The PDK used here is ASAP7 with modified .lib files: the timing, capacitance and power values were changed, while the .lef, .gds and wire RC files are unchanged. All results below are for the modified .lib, and differ from what the original PDK gives.

**config.mk**
```make
export PLATFORM = asap7
export DESIGN_NAME = booth_sequencer
export DESIGN_NICKNAME = d
export VERILOG_FILES = /design/src/rtl/booth_sequencer.sv
export SDC_FILE = /design/constraint.sdc
export NUM_CORES = 1
export LEC_CHECK = 0
export ABC_CLOCK_PERIOD_IN_PS = 1020
export BC_NLDM_LIB_FILES = /design/modified/asap7sc7p5t_AO_RVT_FF_nldm_211120.lib /design/modified/asap7sc7p5t_INVBUF_RVT_FF_nldm_220122.lib /design/modified/asap7sc7p5t_OA_RVT_FF_nldm_211120.lib /design/modified/asap7sc7p5t_SIMPLE_RVT_FF_nldm_211120.lib /design/modified/asap7sc7p5t_SEQ_RVT_FF_nldm_220123.lib
export BUFFER_PORTS_ARGS = -buffer_cell BUFx3_ASAP7_75t_R
export CAP_MARGIN = 15
export CORE_ASPECT_RATIO = 1.2
export CORE_MARGIN = 1.5
export CORE_UTILIZATION = 40
export CORNER = BC
export CTS_BUF_LIST = BUFx16f_ASAP7_75t_R
export CTS_CLUSTER_SIZE = 28
export DETAILED_ROUTE_END_ITERATION = 8
export SLEW_MARGIN = 20
export SYNTH_ARGS = -nofsm -noshare
export SYNTH_HDL_FRONTEND = slang
export SYNTH_SLANG_ARGS = --single-unit
```
**constraint.sdc**
```tcl
# times in ps, capacitances in fF
create_clock -name clk -period 1020 [get_ports clk]
set_input_delay 102 -clock clk [delete_from_list [all_inputs] [get_ports clk]]
set_output_delay 102 -clock clk [all_outputs]
set_load 2 [all_outputs]
```
**src/rtl/booth_sequencer.sv**
```systemverilog
// -----------------------------------------------------------------------------
// booth_sequencer
//
// Control and operand side of a radix-4 Booth multiplier, 64 x 64 -> 128 bits,
// signed. The block produces one Booth partial product per step. An external
// result controller folds it into the accumulator and hands the next
// accumulator value back on resultIn. The expected fold is
//   resultIn = (product >>> 2) + shiftedNumber
// Each step adds digit*M at weight 2^62, and the 31 later right shifts bring
// it down to its true weight. After 32 accepted steps the accumulator holds
// M*Q exactly.
//
// Ports
//   clk            rising-edge clock
//   reset_n        synchronous reset, active low
//   start          begin a multiplication (accepted only while idle)
//   multiplicand   signed M, captured with start
//   multiplier     signed Q, captured with start
//   resultIn       next accumulator value from the result controller
//   resultEnabler  accept strobe from the result controller; one step per high cycle
//   op             state code: 00 idle, 01 calculating, 10 done
//   shiftedNumber  current partial product, sign-extended digit*M placed at bit 62
//   product        accumulator register
//   done           high for the single cycle in which op = 10
// -----------------------------------------------------------------------------
module booth_sequencer (
  input  logic         clk,
  input  logic         reset_n,
  input  logic         start,
  input  logic [63:0]  multiplicand,
  input  logic [63:0]  multiplier,
  input  logic [127:0] resultIn,
  input  logic         resultEnabler,
  output logic [1:0]   op,
  output logic [127:0] shiftedNumber,
  output logic [127:0] product,
  output logic         done
);

  typedef enum logic [1:0] {
    IDLE        = 2'b00,
    CALCULATING = 2'b01,
    DONE        = 2'b10
  } stateT;

  stateT               state;
  logic signed [63:0]  mReg;
  // Multiplier with an appended 0 below the LSB. Bits [2:0] form the
  // current Booth window.
  logic signed [64:0]  qReg;
  logic [4:0]          stepCount;
  logic signed [127:0] productReg;
  logic                doneReg;

  // Radix-4 Booth recoding of a 3-bit window into digit*M. The result is 66
  // bits wide so that -2 * (-2^63) = +2^64 is still representable.
  function automatic logic signed [65:0] boothPartial(
    input logic signed [63:0] m,
    input logic        [2:0]  code
  );
    logic signed [65:0] mExt;
    mExt = {{2{m[63]}}, m};
    unique case (code)
      3'b001, 3'b010: boothPartial = mExt;
      3'b011:         boothPartial = mExt <<< 1;
      3'b100:         boothPartial = -(mExt <<< 1);
      3'b101, 3'b110: boothPartial = -mExt;
      default:        boothPartial = '0;
    endcase
  endfunction

  // The partial product depends only on registered state. Outside the
  // calculation it is forced to 0, so the controller folds in nothing.
  always_comb begin
    shiftedNumber = '0;
    if (state == CALCULATING) begin
      shiftedNumber = {boothPartial(mReg, qReg[2:0]), 62'd0};
    end
  end

  always_ff @(posedge clk) begin
    if (!reset_n) begin
      state      <= IDLE;
      mReg       <= '0;
      qReg       <= '0;
      stepCount  <= '0;
      productReg <= '0;
      doneReg    <= 1'b0;
    end else begin
      doneReg <= 1'b0;
      unique case (state)
        IDLE: begin
          if (start) begin
            mReg       <= multiplicand;
            qReg       <= {multiplier, 1'b0};
            productReg <= '0;
            stepCount  <= '0;
            state      <= CALCULATING;
          end
        end
        CALCULATING: begin
          // A low accept strobe stalls every register.
          if (resultEnabler) begin
            productReg <= resultIn;
            qReg       <= qReg >>> 2;
            stepCount  <= stepCount + 5'd1;
            if (stepCount == 5'd31) begin
              state   <= DONE;
              doneReg <= 1'b1;
            end
          end
        end
        DONE: begin
          state <= IDLE;
        end
        default: begin
          state <= IDLE;
        end
      endcase
    end
  end

  assign op      = state;
  assign product = productReg;
  assign done    = doneReg;

endmodule

```
**asap7_excerpts/config.mk**
```make
# Some lines of asap7/config.mk
# A value set with ?= is a default, which the design's own settings replace.
export DONT_USE_CELLS          = *x1p*_ASAP7* *xp*_ASAP7*
export DONT_USE_CELLS          += SDF* ICG*
export MIN_ROUTING_LAYER       ?= M2
export MIN_CLK_ROUTING_LAYER   ?= M4
export MAX_ROUTING_LAYER       ?= M7
```
**asap7_excerpts/tech.lef**
```lef
# Some lines of asap7/lef/asap7_tech_1x_201209.lef
LAYER M2
  TYPE ROUTING ;
  DIRECTION HORIZONTAL ;
  WIDTH 0.018 ;
  PITCH 0.045 0.036 ;
END M2
LAYER M3
  TYPE ROUTING ;
  DIRECTION VERTICAL ;
  PITCH 0.036 ;
  WIDTH 0.018 ;
END M3
LAYER M4
  TYPE ROUTING ;
  DIRECTION HORIZONTAL ;
  PITCH 0.048 ;
  WIDTH 0.024 ;
END M4
LAYER M5
  TYPE ROUTING ;
  DIRECTION VERTICAL ;
  PITCH 0.048 ;
  WIDTH 0.024 ;
END M5
LAYER M6
  TYPE ROUTING ;
  DIRECTION HORIZONTAL ;
  PITCH 0.064 ;
  WIDTH 0.032 ;
END M6
LAYER M7
  TYPE ROUTING ;
  DIRECTION VERTICAL ;
  PITCH 0.064 ;
  WIDTH 0.032 ;
  TYPE ROUTING ;
  DIRECTION VERTICAL ;
END M7
# Some lines of asap7/lef/asap7sc7p5t_28_R_1x_220121a.lef
SITE asap7sc7p5t
  CLASS CORE ;
  SIZE 0.054 BY 0.270 ;
END asap7sc7p5t
```
**asap7_excerpts/setRC.tcl**
```tcl
# Some lines of asap7/setRC.tcl
# kohm/um and fF/um, for estimates until the routed wires are extracted.
set_layer_rc -layer M2 -resistance 4.62311E-02 -capacitance 1.84542E-01
set_layer_rc -layer M3 -resistance 3.63251E-02 -capacitance 1.53955E-01
set_layer_rc -layer M4 -resistance 2.03083E-02 -capacitance 1.89434E-01
set_layer_rc -layer M5 -resistance 1.93005E-02 -capacitance 1.71593E-01
set_layer_rc -layer M6 -resistance 1.18619E-02 -capacitance 1.76146E-01
set_layer_rc -layer M7 -resistance 1.25311E-02 -capacitance 1.47030E-01
set_wire_rc -signal -resistance 3.23151E-02 -capacitance 1.73323E-01
set_wire_rc -clock -resistance 5.13971E-02 -capacitance 1.44549E-01
```
**asap7_excerpts/modified/cells.lib**
```liberty
/* modified .lib (not the original values) */
/* Excerpt of the modified library that the flow read. It holds, for a selection of cell families,
   the type with the most total area after synthesis (run 1). Some cells of the worst setup path
   after synthesis (run 1) are included. Some of that path's arcs have their delay table, with only
   the index points near the path's slews and loads. Of an arc's conditions, only those that set its
   delay on the path are kept. Further tables are examples, with their first few index points only.
   All files have the units and conditions of the first. Other cells, attributes and tables are
   omitted. */
/* /design/modified/asap7sc7p5t_AO_RVT_FF_nldm_211120.lib (modified) */
library (asap7sc7p5t_AO_RVT_FF_nldm_211120) {
  delay_model : table_lookup;
  capacitive_load_unit (1,ff);
  leakage_power_unit : "1pW";
  time_unit : "1ps";
  voltage_unit : "1V";
  nom_voltage : 0.77;
  lu_table_template (delay_template_7x7_x1) {
    variable_1 : input_net_transition;
    variable_2 : total_output_net_capacitance;
  }
  power_lut_template (power_template_7x7_x1) {
    variable_1 : input_transition_time;
    variable_2 : total_output_net_capacitance;
  }
  cell (AO21x1_ASAP7_75t_R) {
    area : 0.08748;
    leakage_power () {
      value : 89.3965;
    }
    pin (Y) {
      direction : output;
      function : "(A1 * A2) + (B)";
      internal_power () {
        related_pin : "B";
        when : "(!A1 * !A2)";
        rise_power (power_template_7x7_x1) {
          index_1 ("5, 10");
          index_2 ("0.72, 1.44, 2.88");
          values ( \
            "0.10837, 0.113468, 0.117889", \
            "0.103166, 0.107361, 0.111938" \
          );
        }
      }
    }
    pin (A1) {
      direction : input;
      capacitance : 0.489806;
    }
    pin (A2) {
      direction : input;
      capacitance : 0.500997;
    }
    pin (B) {
      direction : input;
      capacitance : 0.501226;
    }
  }
  cell (AO222x2_ASAP7_75t_R) {
    area : 0.17496;
    pin (Y) {
      direction : output;
      function : "(A1 * A2) + (B1 * B2) + (C1 * C2)";
      timing () {
        related_pin : "C1";
        timing_sense : positive_unate;
        timing_type : combinational;
        when : "(A1 * !A2 * B1 * !B2 * C2)";
        cell_fall (delay_template_7x7_x1) {
          index_1 ("5, 10, 20, 40");
          index_2 ("1.44, 2.88, 5.76");
          values ( \
            "29.908, 33.2032, 38.4457", \
            "31.0864, 34.3682, 39.6687", \
            "33.8132, 37.1031, 42.3441", \
            "40.2707, 43.2969, 48.5499" \
          );
        }
      }
    }
    pin (A1) {
      direction : input;
      capacitance : 0.483487;
    }
    pin (A2) {
      direction : input;
      capacitance : 0.456521;
    }
    pin (B1) {
      direction : input;
      capacitance : 0.480457;
    }
    pin (B2) {
      direction : input;
      capacitance : 0.443791;
    }
    pin (C1) {
      direction : input;
      capacitance : 0.515367;
    }
    pin (C2) {
      direction : input;
      capacitance : 0.481389;
    }
  }
}
/* /design/modified/asap7sc7p5t_INVBUF_RVT_FF_nldm_220122.lib (modified) */
library (asap7sc7p5t_INVBUF_RVT_FF_nldm_211120) {
  lu_table_template (delay_template_7x7_x1) {
    variable_1 : input_net_transition;
    variable_2 : total_output_net_capacitance;
  }
  power_lut_template (power_template_7x7_x1) {
    variable_1 : input_transition_time;
    variable_2 : total_output_net_capacitance;
  }
  cell (BUFx2_ASAP7_75t_R) {
    area : 0.0729;
    leakage_power () {
      value : 85.239;
    }
    pin (Y) {
      direction : output;
      function : "A";
      internal_power () {
        related_pin : "A";
        rise_power (power_template_7x7_x1) {
          index_1 ("5, 10, 20");
          index_2 ("1.44, 2.88, 5.76");
          values ( \
            "0.130678, 0.136642, 0.142971", \
            "0.126767, 0.131959, 0.137985", \
            "0.123445, 0.127073, 0.130301" \
          );
        }
      }
    }
    pin (A) {
      direction : input;
      capacitance : 0.427011;
    }
  }
  cell (BUFx6f_ASAP7_75t_R) {
    area : 0.1458;
    pin (Y) {
      direction : output;
      function : "A";
      timing () {
        related_pin : "A";
        timing_sense : positive_unate;
        timing_type : combinational;
        cell_rise (delay_template_7x7_x1) {
          index_1 ("5, 10, 20, 40");
          index_2 ("5.76, 11.52");
          values ( \
            "18.9311, 23.2492", \
            "21.2346, 25.5152", \
            "24.9901, 29.2893", \
            "30.1662, 34.5731" \
          );
        }
      }
    }
    pin (A) {
      direction : input;
      capacitance : 0.986538;
    }
  }
  cell (INVx1_ASAP7_75t_R) {
    area : 0.04374;
    leakage_power () {
      value : 33.5947;
    }
    pin (Y) {
      direction : output;
      function : "!A";
      timing () {
        related_pin : "A";
        timing_sense : negative_unate;
        timing_type : combinational;
        cell_rise (delay_template_7x7_x1) {
          index_1 ("5, 10, 20");
          index_2 ("0.72, 1.44, 2.88");
          values ( \
            "7.36173, 10.1609, 15.6422", \
            "9.45669, 12.5445, 18.0011", \
            "12.4215, 16.5231, 22.9862" \
          );
        }
      }
    }
    pin (A) {
      direction : input;
      capacitance : 0.724739;
    }
  }
}
/* /design/modified/asap7sc7p5t_OA_RVT_FF_nldm_211120.lib (modified) */
library (asap7sc7p5t_OA_RVT_FF_nldm_211120) {
  lu_table_template (delay_template_7x7_x1) {
    variable_1 : input_net_transition;
    variable_2 : total_output_net_capacitance;
  }
  cell (OA211x2_ASAP7_75t_R) {
    area : 0.11664;
    leakage_power () {
      value : 99.9817;
    }
    pin (Y) {
      direction : output;
      function : "(A1 * B * C) + (A2 * B * C)";
    }
    pin (A1) {
      direction : input;
      capacitance : 0.584459;
    }
    pin (A2) {
      direction : input;
      capacitance : 0.616053;
    }
    pin (B) {
      direction : input;
      capacitance : 0.471978;
    }
    pin (C) {
      direction : input;
      capacitance : 0.483042;
    }
  }
  cell (OA21x2_ASAP7_75t_R) {
    area : 0.10206;
    pin (Y) {
      direction : output;
      function : "(A1 * B) + (A2 * B)";
      timing () {
        related_pin : "A2";
        timing_sense : positive_unate;
        timing_type : combinational;
        cell_fall (delay_template_7x7_x1) {
          index_1 ("10, 20");
          index_2 ("1.44, 2.88");
          values ( \
            "20.4824, 23.2085", \
            "23.8423, 26.5816" \
          );
        }
      }
    }
    pin (A1) {
      direction : input;
      capacitance : 0.667826;
    }
    pin (A2) {
      direction : input;
      capacitance : 0.700369;
    }
    pin (B) {
      direction : input;
      capacitance : 0.687227;
    }
  }
}
/* /design/modified/asap7sc7p5t_SIMPLE_RVT_FF_nldm_211120.lib (modified) */
library (asap7sc7p5t_SIMPLE_RVT_FF_nldm_250407) {
  lu_table_template (delay_template_7x7) {
    variable_1 : input_net_transition;
    variable_2 : total_output_net_capacitance;
  }
  cell (AND3x1_ASAP7_75t_R) {
    area : 0.08748;
    cell_leakage_power : 58.0341;
    leakage_power () {
      value : 58.0341;
    }
    pin (Y) {
      direction : output;
      function : "(A * B * C)";
      timing () {
        related_pin : "C";
        timing_sense : positive_unate;
        timing_type : combinational;
        cell_rise (delay_template_7x7) {
          index_1 ("10, 20");
          index_2 ("1.44, 2.88");
          values ( \
            "26.1175, 31.8194", \
            "27.6628, 33.3801" \
          );
        }
      }
    }
    pin (A) {
      direction : input;
      capacitance : 0.672922;
    }
    pin (B) {
      direction : input;
      capacitance : 0.63082;
    }
    pin (C) {
      direction : input;
      capacitance : 0.66478;
    }
  }
  cell (AND4x1_ASAP7_75t_R) {
    area : 0.10206;
    pin (Y) {
      direction : output;
      function : "(A * B * C * D)";
      timing () {
        related_pin : "A";
        timing_sense : positive_unate;
        timing_type : combinational;
        cell_rise (delay_template_7x7) {
          index_1 ("10, 20, 40");
          index_2 ("0.72, 1.44, 2.88");
          values ( \
            "25.8456, 29.5372, 35.7212", \
            "29.1624, 32.8371, 39.0025", \
            "34.006, 37.7501, 44.0943" \
          );
        }
      }
    }
    pin (A) {
      direction : input;
      capacitance : 0.677318;
    }
    pin (B) {
      direction : input;
      capacitance : 0.632275;
    }
    pin (C) {
      direction : input;
      capacitance : 0.630474;
    }
    pin (D) {
      direction : input;
      capacitance : 0.648958;
    }
  }
  cell (MAJx2_ASAP7_75t_R) {
    area : 0.13122;
    cell_leakage_power : 124.44;
    leakage_power () {
      value : 124.44;
    }
    pin (Y) {
      direction : output;
      function : "(A * B) + (A * C) + (B * C)";
      timing () {
        related_pin : "A";
        timing_sense : positive_unate;
        timing_type : combinational;
        cell_rise (delay_template_7x7) {
          index_1 ("5, 10, 20");
          index_2 ("1.44, 2.88, 5.76");
          values ( \
            "24.9512, 28.8115, 35.4154", \
            "27.1198, 30.9741, 37.5619", \
            "31.4095, 35.2524, 41.8247" \
          );
        }
      }
    }
    pin (A) {
      direction : input;
      capacitance : 0.646887;
    }
    pin (B) {
      direction : input;
      capacitance : 1.22569;
    }
    pin (C) {
      direction : input;
      capacitance : 1.05552;
    }
  }
  cell (NAND2x1_ASAP7_75t_R) {
    area : 0.08748;
    cell_leakage_power : 75.9437;
    leakage_power () {
      value : 75.9437;
    }
    pin (Y) {
      direction : output;
      function : "(!A) + (!B)";
      timing () {
        related_pin : "A";
        timing_sense : negative_unate;
        timing_type : combinational;
        cell_rise (delay_template_7x7) {
          index_1 ("5, 10");
          index_2 ("0.72, 1.44, 2.88");
          values ( \
            "13.0283, 16.3921, 22.9308", \
            "15.7819, 19.1658, 25.749" \
          );
        }
      }
    }
    pin (A) {
      direction : input;
      capacitance : 0.938713;
    }
    pin (B) {
      direction : input;
      capacitance : 0.940078;
    }
  }
  cell (NOR2x1_ASAP7_75t_R) {
    area : 0.08748;
    cell_leakage_power : 69.7268;
    leakage_power () {
      value : 69.7268;
    }
    pin (Y) {
      direction : output;
      function : "(!A * !B)";
      timing () {
        related_pin : "A";
        timing_sense : negative_unate;
        timing_type : combinational;
        cell_rise (delay_template_7x7) {
          index_1 ("5, 10");
          index_2 ("0.72, 1.44");
          values ( \
            "7.55087, 9.65316", \
            "8.90717, 11.0766" \
          );
        }
      }
    }
    pin (A) {
      direction : input;
      capacitance : 1.15481;
    }
    pin (B) {
      direction : input;
      capacitance : 1.17044;
    }
  }
  cell (OR2x2_ASAP7_75t_R) {
    area : 0.08748;
    cell_leakage_power : 153.791;
    leakage_power () {
      value : 153.791;
    }
    pin (Y) {
      direction : output;
      function : "(A) + (B)";
      timing () {
        related_pin : "A";
        timing_sense : positive_unate;
        timing_type : combinational;
        cell_rise (delay_template_7x7) {
          index_1 ("5, 10");
          index_2 ("1.44, 2.88, 5.76");
          values ( \
            "14.2837, 16.639, 20.7911", \
            "15.8444, 18.1936, 22.3534" \
          );
        }
      }
    }
    pin (A) {
      direction : input;
      capacitance : 0.608566;
    }
    pin (B) {
      direction : input;
      capacitance : 0.606365;
    }
  }
  cell (TIELOx1_ASAP7_75t_R) {
    area : 0.04374;
    cell_leakage_power : 1.62782;
    leakage_power () {
      value : 1.62782;
    }
    pin (L) {
      direction : output;
      function : "0";
    }
  }
  cell (XNOR2x2_ASAP7_75t_R) {
    area : 0.16038;
    cell_leakage_power : 106.512;
    leakage_power () {
      value : 106.512;
    }
    pin (Y) {
      direction : output;
      function : "(A * B) + (!A * !B)";
      timing () {
        related_pin : "B";
        timing_sense : negative_unate;
        timing_type : combinational;
        when : "!A";
        cell_fall (delay_template_7x7) {
          index_1 ("10, 20, 40");
          index_2 ("1.44, 2.88");
          values ( \
            "48.6866, 53.5809", \
            "52.2971, 57.1939", \
            "57.2921, 62.144" \
          );
        }
      }
    }
    pin (A) {
      direction : input;
      capacitance : 1.09306;
    }
    pin (B) {
      direction : input;
      capacitance : 1.02448;
    }
  }
}
/* /design/modified/asap7sc7p5t_SEQ_RVT_FF_nldm_220123.lib (modified) */
library (asap7sc7p5t_SEQ_RVT_FF_nldm_220123) {
  lu_table_template (delay_template_7x7) {
    variable_1 : input_net_transition;
    variable_2 : total_output_net_capacitance;
  }
  power_lut_template (passive_power_template_7x1) {
    variable_1 : input_transition_time;
  }
  cell (DFFHQNx1_ASAP7_75t_R) {
    area : 0.2916;
    leakage_power () {
      value : 131.107;
    }
    pin (QN) {
      direction : output;
      function : "IQN";
      timing () {
        related_pin : "CLK";
        timing_sense : non_unate;
        timing_type : rising_edge;
        cell_rise (delay_template_7x7) {
          index_1 ("5, 10");
          index_2 ("0.72, 1.44");
          values ( \
            "51.9825, 57.1127", \
            "54.4048, 59.4737" \
          );
        }
      }
    }
    pin (CLK) {
      direction : input;
      capacitance : 0.381067;
      internal_power () {
        when : "(!D * !QN)";
        fall_power (passive_power_template_7x1) {
          index_1 ("5, 10, 20");
          values ( \
            "0.620447, 0.615439, 0.610982" \
          );
        }
      }
    }
    pin (D) {
      direction : input;
      capacitance : 0.453585;
    }
    ff (IQN,IQNN) {
      clocked_on : "CLK";
      next_state : "!D";
    }
  }
}
```
The following results are with the modified .lib, not the original.
After elaboration in Yosys (flattened, before gate mapping)

Cells that the tools add are included.

Register bits: 265
Bits of input ports: 260
Logic and storage cells: 47
Output and inout bits: 259

Add/subtract/negate cells: 3
Bitwise operators: 1
Mux-type cells: 16
Reduce and logical (&&, ||, !) cells: 9
Equal/unequal tests: 11

Operators with widths:

| cell                                                  | count |
|---|---|
| two-way mux 128 bit                                   | 3 |
| one-hot mux 66 bit (4 select lines)                   | 1 |
| one-hot mux 128 bit (2 select lines)                  | 1 |
| one-hot mux 65 bit (2 select lines)                   | 1 |
| negation 64 -> 66 bit                                 | 1 |
| negation 65 -> 66 bit                                 | 1 |
| two-way mux 65 bit                                    | 1 |
| two-way mux 64 bit                                    | 1 |
| AND reduction 3 bit                                   | 4 |
| two-way mux 5 bit                                     | 2 |
| one-hot mux 5 bit (2 select lines)                    | 1 |
| equality test 3 bit, second input constant            | 3 |
| equality test 3 x 2 -> 1 bit, second input constant   | 2 |
| two-way mux 2 bit                                     | 3 |
| adder 5 x 1 -> 5 bit, second input constant           | 1 |
| equality test 5 bit, second input constant            | 1 |
| inequality test 2 bit, second input constant          | 2 |
| one-hot mux 2 bit (2 select lines)                    | 1 |
| OR reduction 2 bit                                    | 2 |
| equality test 3 x 1 -> 1 bit, second input constant   | 1 |
| equality test 2 x 1 -> 1 bit, second input constant   | 1 |
| logical NOT 2 bit                                     | 1 |
| inequality test 2 x 1 -> 1 bit, second input constant | 1 |
| AND reduction 2 bit                                   | 1 |
| other kinds (3)                                       | 3 |

Depth between registers and ports, before layout

Gate-level depths: netlist (run 1).

Depth after elaboration: 4
Gate-level depth with buffers: 9
Depth with buffers taken out: 6

Worst setup path before layout (run 1)

Ideal clock, no wire load.

Path kind: register to output
Start point: reg mReg[12]
End point: out shiftedNumber[115]
Slack: 590.2 ps
Arrival time: 327.8 ps
Stages on the path, launching flop included: 10
Buffers on the path: 3
Data required time: 918.0 ps
Cells stage by stage: DFFHQNx1 BUFx6f AND4x1 BUFx6f AND3x1 BUFx6f AND5x1 XNOR2x2 AO222x2 OA21x2

Word-level cells in the longest chain between the ends: 3
Elaborated cells on any way between the ends: 4
Classes of those cells: 2 x add/sub; 2 x mux

RTL lines:

| item                                                                  | line   | text |
|---|---|---|
| start: declaration                                                    | 47     | `logic signed [63:0] mReg;` |
| start signal: assignment                                              | 94     | `mReg <= multiplicand;` |
| negation 65 -> 66 bit / negation 64 -> 66 bit (equally long branches) | 66, 67 |  |
| one-hot mux 66 bit (4 select lines) *                                 | 63     | `unique case (code)` |
| two-way mux 128 bit *                                                 | 76     | `if (state == CALCULATING) begin` |
| end: declaration                                                      | 35     | `output logic [127:0] shiftedNumber,` |

Mark *: on every way between the ends. The rest lies on a longest branch, timed or not.

Worst setup path after layout (run 1)

Start point: reg qReg[2]
End point: out shiftedNumber[65]

Word-level cells in the longest chain between the ends: 4
Elaborated cells on any way between the ends: 10
Classes of those cells: 6 x eq/ne; 2 x mux; 2 x reduce/logical

RTL lines:

| item                                              | line | text |
|---|---|---|
| start: declaration                                | 50   | `logic signed [64:0] qReg;` |
| start signal: assignment                          | 95   | `qReg <= {multiplier, 1'b0};` |
| start signal: assignment                          | 105  | `qReg <= qReg >>> 2;` |
| equality test 3 bit, or another cell as far along | 63   |  |
| OR reduction 2 bit                                | 63   |  |
| one-hot mux 66 bit (4 select lines) *             | 63   |  |
| two-way mux 128 bit *                             | 76   |  |

Marked as above.

The excerpt's cells in the synthesized netlist (run 1)

Instances and area:

| cell type        | count | total area (um2) |
|---|---|---|
| DFFHQNx1         | 265   | 77.274 |
| AO21x1           | 230   | 20.120 |
| BUFx2            | 230   | 16.767 |
| AND3x1           | 188   | 16.446 |
| OA211x2          | 140   | 16.330 |
| NAND2x1          | 106   | 9.273 |
| INVx1            | 183   | 8.004 |
| AND4x1           | 72    | 7.348 |
| NOR2x1           | 82    | 7.173 |
| OA21x2           | 70    | 7.144 |
| XNOR2x2          | 32    | 5.132 |
| OR2x2            | 51    | 4.461 |
| BUFx6f           | 9     | 1.312 |
| AO222x2          | 7     | 1.225 |
| MAJx2            | 2     | 0.262 |
| TIELOx1          | 1     | 0.044 |
| other types (32) | 428   | 47.414 |
| all cells        | 2096  | 245.731 |

Worst setup path after synthesis (run 1), arc by arc

Ideal clock, no wire load.

Path kind: register to output
Clock arrival at the launching flip-flop: 0.0 ps

Arc by arc:

| cell type | timing arc | transitions  | input transition (ps) | fanout | load (fF) | cell delay (ps) |
|---|---|---|---|---|---|---|
| DFFHQNx1  | CLK -> QN  | rise -> rise | 0.0                   | 1      | 0.99      | 51.5 |
| BUFx6f    | A -> Y     | rise -> rise | 22.1                  | 10     | 7.30      | 26.7 |
| AND4x1    | A -> Y     | rise -> rise | 16.2                  | 1      | 0.99      | 29.3 |
| BUFx6f    | A -> Y     | rise -> rise | 16.3                  | 10     | 7.08      | 24.6 |
| AND3x1    | C -> Y     | rise -> rise | 15.7                  | 3      | 2.29      | 30.4 |
| BUFx6f    | A -> Y     | rise -> rise | 23.2                  | 10     | 6.93      | 26.7 |
| AND5x1    | A -> Y     | rise -> rise | 15.8                  | 1      | 1.02      | 36.1 |
| XNOR2x2   | B -> Y     | rise -> fall | 18.4                  | 2      | 1.03      | 50.3 |
| AO222x2   | C1 -> Y    | fall -> fall | 14.8                  | 1      | 0.70      | 30.7 |
| OA21x2    | A2 -> Y    | fall -> fall | 10.0                  | 1      | 2.00      | 21.6 |

Arrival time: 327.8 ps
Data required time: 918.0 ps
Slack: 590.2 ps

The following results are with the modified .lib, not the original.
==> impl_metrics.py, run 1 <==
metrics = {
    "synth": {
        "synthCells": 2096,
        "yosysTopAreaCell": "DFFHQNx1",
        "synth_flop_cell": "DFFHQNx1",
        "syn_avg_cell_area_um2": 0.1172,
        "synth_area_leaders": "DFFHQNx1 (31%), AO21x1 (8.2%), BUFx2 (6.8%)",
        "synthMostInstantiatedCell": "DFFHQNx1",
        "ys_async_sr_fraction_pct": 0,
        "synth_seq_cells": 265,
        "synth_common_cells": "DFFHQNx1 (265), AO21x1 (230), BUFx2 (230)",
        "ys.warnings.count": 1,
        "synth-seq-area-share_pct": 31.45,
        "synth_area_um2": 245.7,
        "netlist.area_leader.share_pct": 31.45,
        "synth_cell_types": 48,
    },
    "timing": {
        "tightest_slew_ps": 376.6,
        "period_minus_slack_ps": 692.4,
        "fin_ws_ps": 327.6,
        "relSlewSlack_pct": -17.70,
        "hold_violations": 0,
        "fin_skew_ps": 7.061,
        "max_freq_ghz": 1.444,
        "tns_ps": 0,
        "drv_slew": 53,
        "worst_hold_slack_ps": 39.15,
        "period_share_pct": 67.88,
        "setup_viol": 0,
        "rsz0062_at_grt": "no",
    },
    "run_status": {
        "status": "finished, violations left",
        "violations": "max-slew violations",
    },
    "place": {
        "place_ws_ps": 427.6,
        "placed_cell_area_um2": 274.2,
        "portBuffers": 456,
        "gp_congestion": 0.6052,
        "hpwl_um": 5533,
    },
    "clock_network": {
        "cts-root-buf": "BUFx16f",
        "clock_latency_ps": 80,
        "cts.sinks": 265,
        "cts-buffers-inserted": 18,
        "cts_tree": "done",
        "htree_num_levels": 1,
        "cts_setup_buffers": 0,
        "path_clk_slew_ps": 18,
        "holdBufCountCts": 0,
        "clockBufferDepth": 3,
        "cts_resized": 0,
    },
    "detailed_routing": {
        "drtPass1Iterations": 4,
        "wl_um": 7483,
        "num_vias": 20070,
        "drt-vias-per-instance": 7.773,
        "drtIter0Drc": 519,
        "ant_nets": 0,
        "wire_per_inst_um": 2.898,
        "drc": 0,
    },
    "setup_path": {
        "critPathKind": "flip-flop to output port",
        "critPathRequiredTime_ps": 918,
        "startpoint_type": "flip-flop",
        "critPathCaptureType": "output port",
        "path_cells": "BUFx3 > INVx1 > NAND2x2 > OA222x2 > OA21x2 > NOR2x1 > BUFx3",
        "r2r_cells": 6,
        "cpMostUsedCell": "BUFx3",
        "worstPathArrival_ps": 590,
        "crit_fanout": 50,
        "slowest_stage": "NAND2x2",
        "critPathMaxStageDelay_ps": 140,
    },
    "worst_hold_path": {
        "min_path_type": "input pin to flip-flop",
        "whs_path_depth": 2,
    },
    "floorplanning": {
        "die_area_um2": 772.7,
        "core-area_um2": 609.4,
        "chipWidth_um": 25.63,
        "initial_core_util_pct": 40.32,
        "ioPinCount": 519,
        "fp.dieH_um": 30.15,
        "rows": 100,
    },
    "cells_and_area": {
        "postLayoutCellArea_um2": 281.8,
        "nNetsFinal": 2632,
        "syn2layout_area_growth_pct": 14.69,
        "drive_above_1_share_pct": 43.12,
        "diodes": 0,
    },
    "global_route": {
        "grt_pass1_wl_um": 10810,
        "overflow": 0,
        "grt_pass1_vias": 18330,
        "track_usage_pct": 11.12,
        "grt_max_degree": 131,
    },
    "flow_run": {
        "maxCapViolCount": 0,
    },
    "power": {
        "ir_drop_uv": 1178,
        "p_per_area_nw_per_um2": 3133,
        "power_leakage_nw": 189.3,
    },
}
## worst paths after layout
check | from | to | slack, ps
max reg2reg | op[1]$_SDFFE_PN0P_ | product[26]$_SDFFE_PN0P_ | 516
min | multiplicand[9] | mReg[9]$_SDFFE_PN0P_ | 39
min reg2reg | stepCount[2]$_SDFFE_PN0P_ | stepCount[2]$_SDFFE_PN0P_ | 76
max | qReg[2]$_SDFFE_PN0P_ | shiftedNumber[65] | 328
## registers in the layout, indices dropped and copies added (netlist names)
signal	flops
done	1
mReg	64
op	2
product	128
qReg	65
stepCount	5
## area by class of cell
class	count	area (µm²)
Clock buffer	20	6.415
Clock inverter	10	0.5540
Fill cell	3198	327.6
Inverter	184	8.063
Multi-Input combinational cell	1369	139.0
Sequential cell	265	77.29
Tap cell	200	5.832
Tie cell	62	2.712
Timing Repair Buffer	472	41.96
## stage by stage
step,std cells,total power [mW],utilization [%]
final,2582,0.8829,46.24
after global routing,2582,0.9120,46.24
after CTS,2580,0.8855,46.14
after detailed placement,2550,0.6632,45.00
after global placement,2550,0.6620,45.00
after floorplan,2157,0.6093,-
## cells in the final DEF (no fill, tap or decap), types with 18 or more instances in the layout
cell type,n
AOI21x1,20
DFFHQNx1,264
AND2x2,180
AND5x1,23
AND3x1,188
AO32x1,18
OR3x1,27
NAND2x1,103
XNOR2x2,32
AND4x1,72
NOR2x1,82
INVx1,188
AO21x1,229
OR2x2,51
OA21x2,70
TIELOx1,62
BUFx16f,22
OA211x2,140
BUFx3,466
## cell families (layout without fill, tap and decap cells)
kind of cell / count (synthesis) / count (layout) / synth area share [%]
and+or+nand+nor: 763 / 763 / 28.79
buffers and inverters: 461 / 686 / 12.11
adders and majority gates: 2 / 2 / 0.1068
AOI/OAI and AO/OA: 558 / 558 / 24.49
DFF: 265 / 265 / 31.45
xor gates and xnor gates: 46 / 46 / 3.044
other: 1 / 62 / 0.01780
## critical path, delay by kind of cell (launching register included)
kind,cells,cell delay (ps)
AO/OA/AOI/OAI,2,73
AND/OR/NAND/NOR,2,148
buffers and inverters,3,206
flip-flops,1,62
## where the power goes
group / switching [mW] / total [mW] / internal, mW
combinational: 0.157 / 0.265 / 0.108
sequential: 0.0283 / 0.390 / 0.361
clock: 0.123 / 0.228 / 0.105
## layer usage
metal	wire, µm	vias up	GRT usage [%]	part of all wire, %
M7	0	-	0	0
M5	573	4	4.741	7.7
M6	0	0	0	0
M1	-	7634	-	-
M3	3312	1468	21.14	44
M2	2552	10600	23.27	34
M4	1045	360	5.677	14
Power figures use the tool's default switching activity.
==> run 2: changes to the inputs <==
--- a/config.mk
+++ b/config.mk
@@ -5,7 +5,7 @@
 export SDC_FILE = /design/constraint.sdc
 export NUM_CORES = 1
 export LEC_CHECK = 0
-export ABC_CLOCK_PERIOD_IN_PS = 1020
+export ABC_CLOCK_PERIOD_IN_PS = 610
 export BC_NLDM_LIB_FILES = /design/modified/asap7sc7p5t_AO_RVT_FF_nldm_211120.lib /design/modified/asap7sc7p5t_INVBUF_RVT_FF_nldm_220122.lib /design/modified/asap7sc7p5t_OA_RVT_FF_nldm_211120.lib /design/modified/asap7sc7p5t_SIMPLE_RVT_FF_nldm_211120.lib /design/modified/asap7sc7p5t_SEQ_RVT_FF_nldm_220123.lib
 export BUFFER_PORTS_ARGS = -buffer_cell BUFx3_ASAP7_75t_R
 export CAP_MARGIN = 15
@@ -16,6 +16,7 @@
 export CTS_BUF_LIST = BUFx16f_ASAP7_75t_R
 export CTS_CLUSTER_SIZE = 28
 export DETAILED_ROUTE_END_ITERATION = 8
+export PLACE_DENSITY = 0.67
 export SLEW_MARGIN = 20
 export SYNTH_ARGS = -nofsm -noshare
 export SYNTH_HDL_FRONTEND = slang
==> constraint.sdc (replaced) <==
# times in ps, capacitances in fF
create_clock -name clk -period 610 [get_ports clk]
set_input_delay 61 -clock clk [delete_from_list [all_inputs] [get_ports clk]]
set_output_delay 61 -clock clk [all_outputs]
set_load 2 [all_outputs]
The following results are with the modified .lib, not the original.
==> run 2 against run 1 <==
Effect of this change: the flow now finishes without violations; critical path depth unchanged; non-clock buffer count up 39; sequential power up 67%; first-iteration DRC count up 2.5%; sequential cell count unchanged; register-to-register slack worse by 310 ps; worst setup slack worse by 280 ps; clock-buffer cell count up 3; clock power up 78%; design area up 1.6%; routed wire length down 0.31%; critical path type unchanged.
==> impl_metrics.py, run 2 (same netlist as run 1, synthesis figures left out) <==
metrics = {
    "run_status": {
        "status": "finished clean",
    },
    "global_route": {
        "grt_max_degree": 115,
        "overflow": 0,
        "grt_pass1_wl_um": 10800,
        "grt_pass1_vias": 18640,
        "track_usage_pct": 11.02,
    },
    "cells_and_area": {
        "drive_above_1_share_pct": 43.97,
        "final_cell_mix": "BUFx3 (475), DFFHQNx1 (264), AO21x1 (229)",
        "syn2layout_area_growth_pct": 16.57,
        "n_fill_cell": 3064,
        "multi_input_area_um2": 139.0,
        "final_common_cell": "BUFx3",
        "seq_area_um2": 77.29,
        "diodes": 0,
        "largest_reg_flops": 128,
        "nNetsFinal": 2671,
    },
    "detailed_routing": {
        "drc": 0,
        "wl_um": 7460,
        "wl_m2_um": 2486,
        "drtPass1Iterations": 4,
        "routed-wl-m3_um": 3359,
        "num_vias": 20530,
        "drt-vias-per-instance": 7.829,
        "wire_per_inst_um": 2.845,
        "ant_nets": 0,
        "drtIter0Drc": 532,
        "wl_m4_um": 1081,
    },
    "clock_network": {
        "cts-buffers-inserted": 18,
        "clockBufferDepth": 3,
        "clock_latency_ps": 79,
        "cts-root-buf": "BUFx16f",
        "cts_tree": "done",
        "cts_setup_buffers": 0,
        "holdBufCountCts": 24,
        "path_clk_slew_ps": 16,
        "htree_num_levels": 1,
        "cts.sinks": 265,
        "cts_resized": 0,
    },
    "power": {
        "p_seq_share_pct": 43.3,
        "internal_power_mw": 0.9858,
        "power_frac_clock_pct": 27.0,
        "p_comb_share_pct": 29.7,
        "power_leakage_nw": 192.8,
        "ir_drop_uv": 1794,
        "swShare_pct": 34.47,
        "p_sw_mw": 0.5185,
        "p_per_area_nw_per_um2": 5252,
        "power_mw": 1.504,
    },
    "floorplanning": {
        "chipWidth_um": 25.63,
        "initial_core_util_pct": 40.32,
        "core-area_um2": 609.4,
        "ioPinCount": 519,
        "fp.dieH_um": 30.15,
        "die_area_um2": 772.7,
        "rows": 100,
    },
    "timing": {
        "period_share_pct": 92.79,
        "tns_ps": 0,
        "relSlewSlack_pct": 28.40,
        "drv_slew": 0,
        "fin_skew_ps": 4.644,
        "period_minus_slack_ps": 566.0,
        "hold_violations": 0,
        "fin_ws_ps": 43.98,
        "tightest_slew_ps": 229.1,
        "setup_viol": 0,
        "max_freq_ghz": 1.767,
        "rsz0062_at_grt": "no",
    },
    "place": {
        "gp_congestion": 0.6203,
        "portBuffers": 456,
        "hpwl_um": 5607,
        "place_ws_ps": 135.9,
    },
    "setup_path": {
        "crit_fanout": 12,
        "startpoint_type": "flip-flop",
        "critPathRequiredTime_ps": 549,
        "critPathCaptureType": "output port",
        "worstPathArrival_ps": 505,
        "critPathKind": "flip-flop to output port",
    },
    "flow_run": {
        "maxCapViolCount": 0,
    },
    "worst_hold_path": {
        "min_path_type": "input pin to flip-flop",
    },
}
## run 2: cell count changes in the layout (fill, tap and decap cells not counted), sizes merged
cell	change
BUF	+42
CKINVDC	+1
INV	-3
## run 2: critical path: stages (launching register included)
cell      delay [ps]
DFFHQNx1          99
AND4x1            76
AND3x1            65
AND3x1            62
AND3x1            31
XNOR2x2           49
AO211x2           20
BUFx3             20
## run 2: final timing paths
kind / end / slack (ps) / cells after the start / from
setup reg to reg: product[58]$_SDFFE_PN0P_ / 208 / 7 / op[1]$_SDFFE_PN0P_
setup / recovery: shiftedNumber[120] / 44 / 7 / mReg[13]$_SDFFE_PN0P_
hold / removal: product[127]$_SDFFE_PN0P_ / 10 / 3 / resultIn[127]
hold reg to reg: stepCount[2]$_SDFFE_PN0P_ / 76 / 2 / stepCount[2]$_SDFFE_PN0P_
## run 2: power by group through the flow
stage	clock network (mW)	logic, mW	registers, mW
after floorplan	0	0.374	0.644
after global placement	0	0.435	0.669
after detailed placement	0	0.438	0.669
after CTS	0.413	0.442	0.651
after global routing	0.433	0.468	0.653
final	0.406	0.447	0.651
## run 2: layout make-up
cell class	instances	area share (%)
inverter	184	2.815
tie	62	0.9467
tap	200	2.036
timing repair buffer	511	15.90
clock buffer	23	2.575
sequential	265	26.98
multi-input combinational	1369	48.53
clock inverter	8	0.2189
## run 2: per-stage QoR
stage	util (%)	hold slack (ps)	area, µm²	instances
final	47.00	9.805	286.5	2622
after global placement	45.24	73.72	275.7	2564
after global routing	47.00	3.388	286.5	2622
after floorplan	-	69.58	248.4	2157
after CTS	46.84	3.526	285.5	2619
after detailed placement	45.24	76.01	275.7	2564
## run 2: routing by layer
metal,vias to the layer above,track usage [%]
M7,-,0
M2,10880,22.41
M1,7715,-
M5,2,4.419
M4,350,5.878
M3,1582,21.52
M6,0,0
==> run 3: changes to the inputs <==
--- a/config.mk
+++ b/config.mk
@@ -8,9 +8,7 @@
 export ABC_CLOCK_PERIOD_IN_PS = 610
 export BC_NLDM_LIB_FILES = /design/modified/asap7sc7p5t_AO_RVT_FF_nldm_211120.lib /design/modified/asap7sc7p5t_INVBUF_RVT_FF_nldm_220122.lib /design/modified/asap7sc7p5t_OA_RVT_FF_nldm_211120.lib /design/modified/asap7sc7p5t_SIMPLE_RVT_FF_nldm_211120.lib /design/modified/asap7sc7p5t_SEQ_RVT_FF_nldm_220123.lib
 export BUFFER_PORTS_ARGS = -buffer_cell BUFx3_ASAP7_75t_R
-export CAP_MARGIN = 15
-export CORE_ASPECT_RATIO = 1.2
-export CORE_MARGIN = 1.5
+export CORE_ASPECT_RATIO = 0.8
 export CORE_UTILIZATION = 40
 export CORNER = BC
 export CTS_BUF_LIST = BUFx16f_ASAP7_75t_R
The following results are with the modified .lib, not the original.
==> run 3 against run 2 <==
Effect of this change: largest cell class unchanged; clock skew grew 1.4 ps; worst setup slack improved by 0.37 ps; first-iteration DRC count decreased by 5.6%; clock power down 3%; sequential share of layout area up 0.18 points; critical endpoint unchanged; combinational power about the same; power shrank 0.82%; clock-buffer cell count fell by 2; design area decreased by 0.65%.
==> impl_metrics.py, run 3 (same netlist as run 1, synthesis figures left out) <==
metrics = {
    "clock_network": {
        "cts_tree": "done",
        "path_clk_slew_ps": 16,
        "cts.sinks": 265,
        "cts-buffers-inserted": 18,
        "clockBufferDepth": 3,
        "cts-root-buf": "BUFx16f",
        "htree_num_levels": 1,
        "clock_latency_ps": 80,
        "cts_resized": 0,
    },
    "power": {
        "power_leakage_nw": 191.0,
        "ir_drop_uv": 2447,
        "power_mw": 1.492,
        "p_per_area_nw_per_um2": 5243,
    },
    "detailed_routing": {
        "drt-vias-per-instance": 7.953,
        "num_vias": 20820,
        "ant_nets": 0,
        "wl_m2_um": 2615,
        "wire_per_inst_um": 2.765,
        "routed-wl-m3_um": 3129,
        "wl_m4_um": 904,
        "drtIter0Drc": 502,
        "drtPass1Iterations": 4,
        "drc": 0,
        "wl_um": 7239,
    },
    "setup_path": {
        "cpMostUsedCell": "AND3x1",
        "crit_start": "mReg[13]$_SDFFE_PN0P_",
        "reg2reg_from": "op[1]$_SDFFE_PN0P_",
        "startpoint_type": "flip-flop",
        "path_cells": "AND4x1 > AND3x1 > AND3x1 > AND3x1 > XNOR2x2 > AO211x2 > BUFx3",
        "cp-endpoint": "shiftedNumber[120]",
        "crit_cells": 7,
        "path_delay_family": "simple AND/OR/NAND/NOR gates",
        "critPathRequiredTime_ps": 549,
        "critPathCaptureType": "output port",
        "r2r_cells": 6,
        "slowest_stage": "DFFHQNx1",
        "critPathKind": "flip-flop to output port",
        "r2r-end": "product[105]$_SDFFE_PN0P_",
        "critPathMaxStageDelay_ps": 100,
        "crit_fanout": 12,
        "worstPathArrival_ps": 505,
        "r2r_slack_ps": 128,
        "cp.buffers_inverters": 1,
    },
    "timing": {
        "fin_skew_ps": 6.071,
        "tightest_slew_ps": 235.9,
        "relSlewSlack_pct": 26.28,
        "max_freq_ghz": 1.768,
        "period_share_pct": 92.73,
        "setup_viol": 0,
        "hold_violations": 0,
        "period_minus_slack_ps": 565.6,
        "drv_slew": 0,
        "tns_ps": 0,
        "rsz0062_at_grt": "no",
    },
    "global_route": {
        "grt_pass1_vias": 18720,
        "track_usage_pct": 11.56,
        "overflow": 0,
        "grt_max_degree": 114,
        "grt_pass1_wl_um": 10640,
    },
    "cells_and_area": {
        "diodes": 0,
        "multi_input_area_um2": 139.0,
        "n_fill_cell": 3038,
        "seq_area_um2": 77.29,
        "final_cell_mix": "BUFx3 (472), DFFHQNx1 (264), AO21x1 (229)",
        "drive_above_1_share_pct": 43.89,
        "nNetsFinal": 2663,
        "syn2layout_area_growth_pct": 15.82,
        "largest_reg_flops": 128,
        "final_common_cell": "BUFx3",
    },
    "floorplanning": {
        "core-area_um2": 604.7,
        "die_area_um2": 718.1,
        "ioPinCount": 519,
        "rows": 81,
        "initial_core_util_pct": 40.64,
        "chipWidth_um": 29.71,
        "fp.dieH_um": 24.17,
    },
    "run_status": {
        "status": "finished clean",
    },
    "place": {
        "portBuffers": 456,
        "gp_congestion": 0.6096,
        "hpwl_um": 5320,
    },
    "flow_run": {
        "maxCapViolCount": 0,
    },
    "worst_hold_path": {
        "min_path_type": "input pin to flip-flop",
    },
}
==> run 3: cell types whose count changed in the layout (fill, tap and decap cells not counted), moves of 2 or more <==
cell     delta
BUFx16f     -4
BUFx3       -3
INVx2       +5
INVx1       -2
BUFx6f      -2
==> run 3: final cells by class <==
class	instances	share of cell area [%]
repair buffers	503	15.56
clock buffers	21	2.367
flip-flops and latches	265	27.16
tie cells	62	0.9529
well taps	203	2.080
clock inverters	11	0.2100
inverters	184	2.833
multi-input cells	1369	48.84
==> run 3: layer usage <==
layer  track usage [%]  up-vias
M5               4.942        4
M7                   0        -
M3               21.41     1697
M1                   -     7698
M6                   0        4
M4               4.501      469
M2               26.16    10950
==> run 3: worst min path at each step <==
stage	from	end	slack (ps)	cells after the start
final	resultIn[127]	product[127]$_SDFFE_PN0P_	9	3
after detailed placement	stepCount[4]$_SDFFE_PN0P_	stepCount[4]$_SDFFE_PN0P_	75	2
after global placement	stepCount[1]$_SDFFE_PN0P_	stepCount[1]$_SDFFE_PN0P_	74	2
after CTS	resultIn[127]	product[127]$_SDFFE_PN0P_	1	3
after global routing	resultIn[127]	product[127]$_SDFFE_PN0P_	4	3
after floorplan	multiplicand[13]	mReg[13]$_SDFFE_PN0P_	70	1
==> run 3: stage by stage <==
step | setup WS, ps | hold WS (ps) | instance area, µm² | util, % | instances
floorplan | 221.2 | 69.58 | 248.4 | - | 2157
finish | 44.35 | 8.583 | 284.6 | 47.07 | 2618
detailed placement | 131.9 | 75.47 | 275.3 | 45.52 | 2562
CTS | 43.66 | 1.306 | 284.3 | 47.01 | 2617
global placement | 144.3 | 73.73 | 275.3 | 45.52 | 2562
global route | 30.75 | 4.176 | 284.6 | 47.07 | 2618
==> run 3: timing repair <==
item | 4_1_cts | 5_1_grt
hold buffers | 23 | 0
setup endpoints to repair | 0 | 0
endpoints found under the hold margin | 23 | 0
setup buffers | 0 | 0
==> run 3: power breakdown <==
part | total [mW] | leakage, nW | switching, mW | internal [mW]
Combinational | 0.446 | 146 | 0.265 | 0.181
Sequential | 0.652 | 37.5 | 0.0478 | 0.604
Clock | 0.394 | 7.03 | 0.210 | 0.184
==> run 3: tightest hold or removal path: cells and delay by family <==
family / cells / cell delay, ps
and+or+nand+nor: 1 / 17
AOI/OAI and AO/OA: 1 / 17
buffers and inverters: 1 / 14
